===== config.mk =====
export PLATFORM = asap7
export DESIGN_NAME = board_manager
export DESIGN_NICKNAME = d
export VERILOG_FILES = /design/src/rtl/board_manager_pkg.sv /design/src/rtl/board_manager_cell_index.sv /design/src/rtl/board_manager.sv
export SDC_FILE = /design/constraint.sdc
export NUM_CORES = 1
export LEC_CHECK = 0
export BUFFER_PORTS_ARGS = -buffer_cell BUFx2_ASAP7_75t_R
export CORE_MARGIN = 1.2
export CORE_UTILIZATION = 45
export CORNER = TC
export DETAILED_ROUTE_END_ITERATION = 16
export PLACE_DENSITY = 0.69
export SLEW_MARGIN = 20
export SYNTH_ARGS = -nofsm -noshare
export SYNTH_HDL_FRONTEND = slang
export SYNTH_SLANG_ARGS = --single-unit

===== constraint.sdc =====
# times in ps, capacitances in fF
create_clock -name clk -period 972 [get_ports clk]
set_clock_uncertainty 15 [all_clocks]
set_input_delay 48.6 -clock clk [delete_from_list [all_inputs] [get_ports clk]]
set_output_delay 48.6 -clock clk [all_outputs]
set_load 1 [all_outputs]

===== src/rtl/board_manager_pkg.sv =====
// Shared Gobang constants: board geometry, player/winner/reject codes, FSM encodings.
package board_manager_pkg;

   localparam int BOARD_N = 15;
   localparam int CELLS   = BOARD_N * BOARD_N;
   localparam int CNT_W   = 8;

   localparam logic BLACK = 1'b0;
   localparam logic WHITE = 1'b1;

   localparam logic [1:0] WIN_NONE  = 2'b00;
   localparam logic [1:0] WIN_BLACK = 2'b01;
   localparam logic [1:0] WIN_WHITE = 2'b10;
   localparam logic [1:0] WIN_DRAW  = 2'b11;

   localparam logic [1:0] REJ_NONE = 2'b00;
   localparam logic [1:0] REJ_OFF  = 2'b01;
   localparam logic [1:0] REJ_OCC  = 2'b10;
   localparam logic [1:0] REJ_SIDE = 2'b11;

   localparam logic [1:0] ST_IDLE     = 2'd0;
   localparam logic [1:0] ST_VALIDATE = 2'd1;
   localparam logic [1:0] ST_EVAL     = 2'd2;

   typedef struct packed {
      logic [3:0] row;
      logic [3:0] col;
      logic       player;
   } move_t;

endpackage


===== src/rtl/board_manager_cell_index.sv =====
// Maps (row, col) to the flat cell index row*BOARD_N+col used by every board vector.
module cell_index
   import board_manager_pkg::*;
(
   input  logic [3:0] i_row,
   input  logic [3:0] i_col,
   output logic [7:0] o_idx
);

   assign o_idx = 8'(i_row) * 8'(BOARD_N) + 8'(i_col);

endmodule


===== src/rtl/board_manager.sv =====
// Gobang position owner: validates one move per handshake, commits it, hands it to
// the external win checker and settles the outcome (win, draw or turn pass).
module board_manager
   import board_manager_pkg::*;
(
   input  logic             clk,
   input  logic             rst_n,
   input  logic             new_game,
   input  logic             mv_valid,
   output logic             mv_ready,
   input  logic [3:0]       mv_row,
   input  logic [3:0]       mv_col,
   input  logic             mv_player,
   output logic [3:0]       chk_row,
   output logic [3:0]       chk_col,
   output logic [CELLS-1:0] chk_ch,
   input  logic             win_check,
   output logic [CELLS-1:0] board_black,
   output logic [CELLS-1:0] board_white,
   output logic             turn,
   output logic             game_over,
   output logic [1:0]       winner,
   output logic [CNT_W-1:0] move_count,
   output logic             acc_pulse,
   output logic             rej_pulse,
   output logic [1:0]       rej_code
);

   logic [1:0]       r_state;
   move_t            r_mv;
   logic [CELLS-1:0] r_black, r_white;
   logic             r_turn, r_over, r_chk_pl, r_acc, r_rej;
   logic [1:0]       r_winner, r_rej_code;
   logic [CNT_W-1:0] r_count;
   logic [3:0]       r_chk_row, r_chk_col;

   logic [7:0]       w_raw_idx, w_idx;
   logic             w_off, w_occ, w_side;
   logic [1:0]       w_code;

   cell_index u_cell_index (
      .i_row (r_mv.row),
      .i_col (r_mv.col),
      .o_idx (w_raw_idx)
   );

   // Off-board coordinates can alias onto real cells, so the index is forced to
   // zero and occupancy masked until the range check has passed.
   assign w_off  = (r_mv.row > 4'(BOARD_N - 1)) || (r_mv.col > 4'(BOARD_N - 1));
   assign w_idx  = w_off ? 8'd0 : w_raw_idx;
   assign w_occ  = !w_off && (r_black[w_idx] || r_white[w_idx]);
   assign w_side = (r_mv.player != r_turn);

   always_comb begin
      w_code = REJ_NONE;
      if (w_off)       w_code = REJ_OFF;
      else if (w_occ)  w_code = REJ_OCC;
      else if (w_side) w_code = REJ_SIDE;
   end

   always_ff @(posedge clk or negedge rst_n) begin
      if (!rst_n) begin
         r_state    <= ST_IDLE;
         r_mv       <= '0;
         r_black    <= '0;
         r_white    <= '0;
         r_turn     <= BLACK;
         r_over     <= 1'b0;
         r_winner   <= WIN_NONE;
         r_count    <= '0;
         r_chk_row  <= '0;
         r_chk_col  <= '0;
         r_chk_pl   <= BLACK;
         r_acc      <= 1'b0;
         r_rej      <= 1'b0;
         r_rej_code <= REJ_NONE;
      end else begin
         r_acc <= 1'b0;
         r_rej <= 1'b0;
         if (new_game) begin
            r_state    <= ST_IDLE;
            r_mv       <= '0;
            r_black    <= '0;
            r_white    <= '0;
            r_turn     <= BLACK;
            r_over     <= 1'b0;
            r_winner   <= WIN_NONE;
            r_count    <= '0;
            r_chk_row  <= '0;
            r_chk_col  <= '0;
            r_chk_pl   <= BLACK;
            r_rej_code <= REJ_NONE;
         end else begin
            case (r_state)
               ST_IDLE: begin
                  if (mv_valid && mv_ready) begin
                     r_mv    <= '{row: mv_row, col: mv_col, player: mv_player};
                     r_state <= ST_VALIDATE;
                  end
               end
               ST_VALIDATE: begin
                  if (w_code != REJ_NONE) begin
                     r_rej      <= 1'b1;
                     r_rej_code <= w_code;
                     r_state    <= ST_IDLE;
                  end else begin
                     if (r_mv.player == WHITE) r_white[w_idx] <= 1'b1;
                     else                      r_black[w_idx] <= 1'b1;
                     r_chk_row <= r_mv.row;
                     r_chk_col <= r_mv.col;
                     r_chk_pl  <= r_mv.player;
                     r_count   <= r_count + 1'b1;
                     r_state   <= ST_EVAL;
                  end
               end
               ST_EVAL: begin
                  r_acc   <= 1'b1;
                  r_state <= ST_IDLE;
                  // A five on the last free cell is still a win, so test it first.
                  if (win_check) begin
                     r_over   <= 1'b1;
                     r_winner <= (r_mv.player == WHITE) ? WIN_WHITE : WIN_BLACK;
                  end else if (r_count == CNT_W'(CELLS)) begin
                     r_over   <= 1'b1;
                     r_winner <= WIN_DRAW;
                  end else begin
                     r_turn <= ~r_turn;
                  end
               end
               default: r_state <= ST_IDLE;
            endcase
         end
      end
   end

   assign mv_ready    = (r_state == ST_IDLE) && !r_over;
   assign chk_row     = r_chk_row;
   assign chk_col     = r_chk_col;
   assign chk_ch      = r_chk_pl ? r_white : r_black;
   assign board_black = r_black;
   assign board_white = r_white;
   assign turn        = r_turn;
   assign game_over   = r_over;
   assign winner      = r_winner;
   assign move_count  = r_count;
   assign acc_pulse   = r_acc;
   assign rej_pulse   = r_rej;
   assign rej_code    = r_rej_code;

endmodule

==> results.json <==
{
  "status": "finished, final reports clean",
  "syn_to_final_growth_pct": 19.9,
  "ant_nets": 0,
  "syn_inst": 2841,
  "period_share": 0.987,
  "min_path_type": "input pin to asynchronous set/reset pin",
  "drcViolationCount": 0,
  "cts_sinks": 486,
  "grt_pass1_vias": 29986,
  "clk_latency_ps": 110,
  "rsz0062_at_grt": "no",
  "io_buffers": 713,
  "grt_first_pass_wirelength_um": 22100,
  "finalSetupViolCount": 0,
  "cp_data_arrival_time_ps": 1024,
  "syn_area_per_cell_um2": 0.145,
  "die_area_mm2": 0.00107,
  "grt_max_degree": 132,
  "wirelength_um": 16400,
  "start_util": 0.456,
  "synth.distinct_cells": 46,
  "crit_family": "simple AND/OR/NAND/NOR gates",
  "power_leakage_nw": 406,
  "io_pins": 714,
  "max_freq_mhz": 1040,
  "gr-usage-all-layers": 0.175,
  "die_x_um": 32.7,
  "placed_cells": 4096,
  "hold_violations": 0,
  "fin_cells": 4192,
  "numCtsBuffers": 28,
  "dp_hpwl_um": 11300,
  "antenna_cells": 0,
  "max-slew-margin-rel": 0.108,
  "synthFlopType": "DFFASRHQNx1",
  "ys_ff_latch": 486,
  "max_slew.worst_pin.slew_ps": 285,
  "dr_wl_m4_um": 2990,
  "cts.root.buffer_cell": "BUFx8",
  "design_area_um2": 494,
  "synth_top_area_cell": "DFFASRHQNx1",
  "vias": 36903,
  "placed_area_um2": 477,
  "async_reset_ff_frac": 1.00,
  "synthesis.area_um2": 412,
  "path_clk_slew_ps": 25,
  "rows": 111,
  "die_y_um": 32.7,
  "clock_path_buffers": 3,
  "irDropWorstVdd_mv": 1.67,
  "vias_per_cell": 8.80,
  "synth_common_cells": "499 x INVx1, 486 x DFFASRHQNx1, 340 x AO22x2",
  "drv_slew": 0,
  "core_um2": 905,
  "cts_tree": "built",
  "path_buf_inv": 4,
  "synth.top_cell.area_share": 0.447,
  "routedWlPerCell_um": 3.91,
  "worst_ep_required_time_ps": 1037,
  "m3_length_um": 7690,
  "cpPeakStageDelay_ps": 117,
  "num-nets-final": 3908,
  "cap_violations": 0,
  "drt_iter0_markers": 1109,
  "synth.top_cells.by_area": "DFFASRHQNx1 45%, AO22x2 12%, OA21x2 6.6%, NAND2x1 5.9%, INVx1 5.3%",
  "drive_gt1_frac": 0.410,
  "cp_cell_sequence": "XOR2x2 > OR3x1 > INVx1 > FAx1 > NOR2x1 > AND3x1 > NAND2x1 > OA22x2 > AND3x1 > AND5x1 > AO211x2 > AND4x1 > NAND3x1 > BUFx3 > OR4x1 > BUFx3 > OAI22x1 > BUFx2",
  "place.gp.congestion": 0.611,
  "path_class": "flop to flop",
  "final.setup.tns_ps": 0,
  "highest_layer": "M6",
  "cts-hold-fix-buffers": 40,
  "post-cts-setup-buffer-count": 0,
  "yosysWarnings": 1,
  "htree_num_levels": 1,
  "seq_area_frac_synth": 0.447,
  "yosysMostFrequentCell": "INVx1",
  "cp_slowest_cell": "FAx1",
  "start_kind": "flop",
  "drt_pass1_iterations": 5,
  "grt_overflow": 0,
  "period_needed_ps": 959,
  "crit_fanout": 32,
  "p_per_area_mw_per_mm2": 2590,
  "m2Wirelength_um": 5070,
  "critPathCaptureType": "flop",
  "nFillCells": 4845
}
## report_power, final
part	leakage, nW	internal (W)	switching, W
registers	68.2	0.000327	0.00000620
clock network	18.1	0.000238	0.000227
logic	319	0.000154	0.000327
total	406	0.000718	0.000560
## placed cells by master, fill, tap and decap left out, types with 7 or more instances in the layout
master / count
OA22x2: 9
AOI221x1: 7
TIEHIx1: 486
BUFx8: 8
OAI22x1: 71
AO22x2: 340
NOR2x1: 16
OAI21x1: 14
OR2x2: 15
OA21x2: 267
AO32x1: 89
AOI211x1: 12
DFFASRHQNx1: 486
AND3x1: 58
AOI21x1: 14
BUFx2: 754
OA211x2: 41
OA222x2: 7
OR3x1: 41
BUFx6f: 10
AND2x2: 26
BUFx10: 7
AND4x1: 22
NAND2x1: 279
AND5x1: 9
BUFx16f: 28
XNOR2x2: 8
AO221x1: 22
AO22x1: 79
INVx1: 498
OR4x1: 29
NAND3x1: 7
AO21x1: 49
BUFx3: 46
AOI22x1: 17
## worst reg2reg max path, stage by stage, from the launching register on
cell	delay [ps]
DFFASRHQNx1	87
XOR2x2	48
OR3x1	33
INVx1	15
FAx1	117
NOR2x1	67
AND3x1	69
NAND2x1	74
OA22x2	41
AND3x1	24
AND5x1	44
AO211x2	34
AND4x1	39
NAND3x1	16
BUFx3	36
OR4x1	49
BUFx3	51
OAI22x1	48
BUFx2	25
## kinds of logic after synthesis
kind of cell    count (synthesis)  share of synthesized area
other cells                     1                   0.000106
simple gates                  510                      0.114
fa+ha+maj                       3                    0.00131
xor+xnor                       13                    0.00506
compound gates               1051                      0.327
buf+inv                       777                      0.106
flops                         486                      0.447
## final cells by class
class | instances | area, um2 | area share
Clock buffer | 41 | 10.7 | 0.0217
Clock inverter | 11 | 1.39 | 0.00280
Timing Repair Buffer | 814 | 62.4 | 0.126
Tap cell | 278 | 8.11 | 0.0164
Sequential cell | 486 | 184 | 0.373
Inverter | 499 | 21.9 | 0.0443
Tie cell | 486 | 21.3 | 0.0430
Multi-Input combinational cell | 1577 | 184 | 0.373
## metrics by stage
stage,utilization,power (W),hold WS (ps),worst slack (ps)
global route,0.546,0.00130,2.21,11.0
CTS,0.545,0.00126,1.76,40.4
detailed placement,0.528,0.000805,41.7,51.8
global placement,0.528,0.000805,41.4,64.8
finish,0.546,0.00128,2.73,13.1
floorplan,-,0.000669,12.4,225
## flip-flops by register name, indices dropped and copies added (netlist names)
name         flops
rej_code         2
r_state          2
r_mv             9
chk_col          4
rej_pulse        1
board_white    225
game_over        1
winner           2
chk_row          4
board_black    225
r_chk_pl         1
acc_pulse        1
move_count       8
turn             1
## worst paths after layout
kind	start	endpoint	slack, ps	cells after the start
max in group asynchronous	rst_n	board_white[62]	822	6
min	rst_n	board_black[200]	3	5
max reg2reg	r_mv[6]	board_white[0]	13	18
min reg2reg	board_white[29]	board_white[29]	41	1
min in group clk	mv_col[1]	r_mv[2]	5	5
max	r_mv[6]	board_white[0]	13	18
## routing by layer
metal  vias to the layer above  GRT usage
M7                           -          0
M5                           8     0.0379
M2                       20391      0.403
M3                        4335      0.346
M4                         643     0.0746
M6                           0          0
M1                       11526          -
No activity file was read; power rests on OpenSTA's default activity.
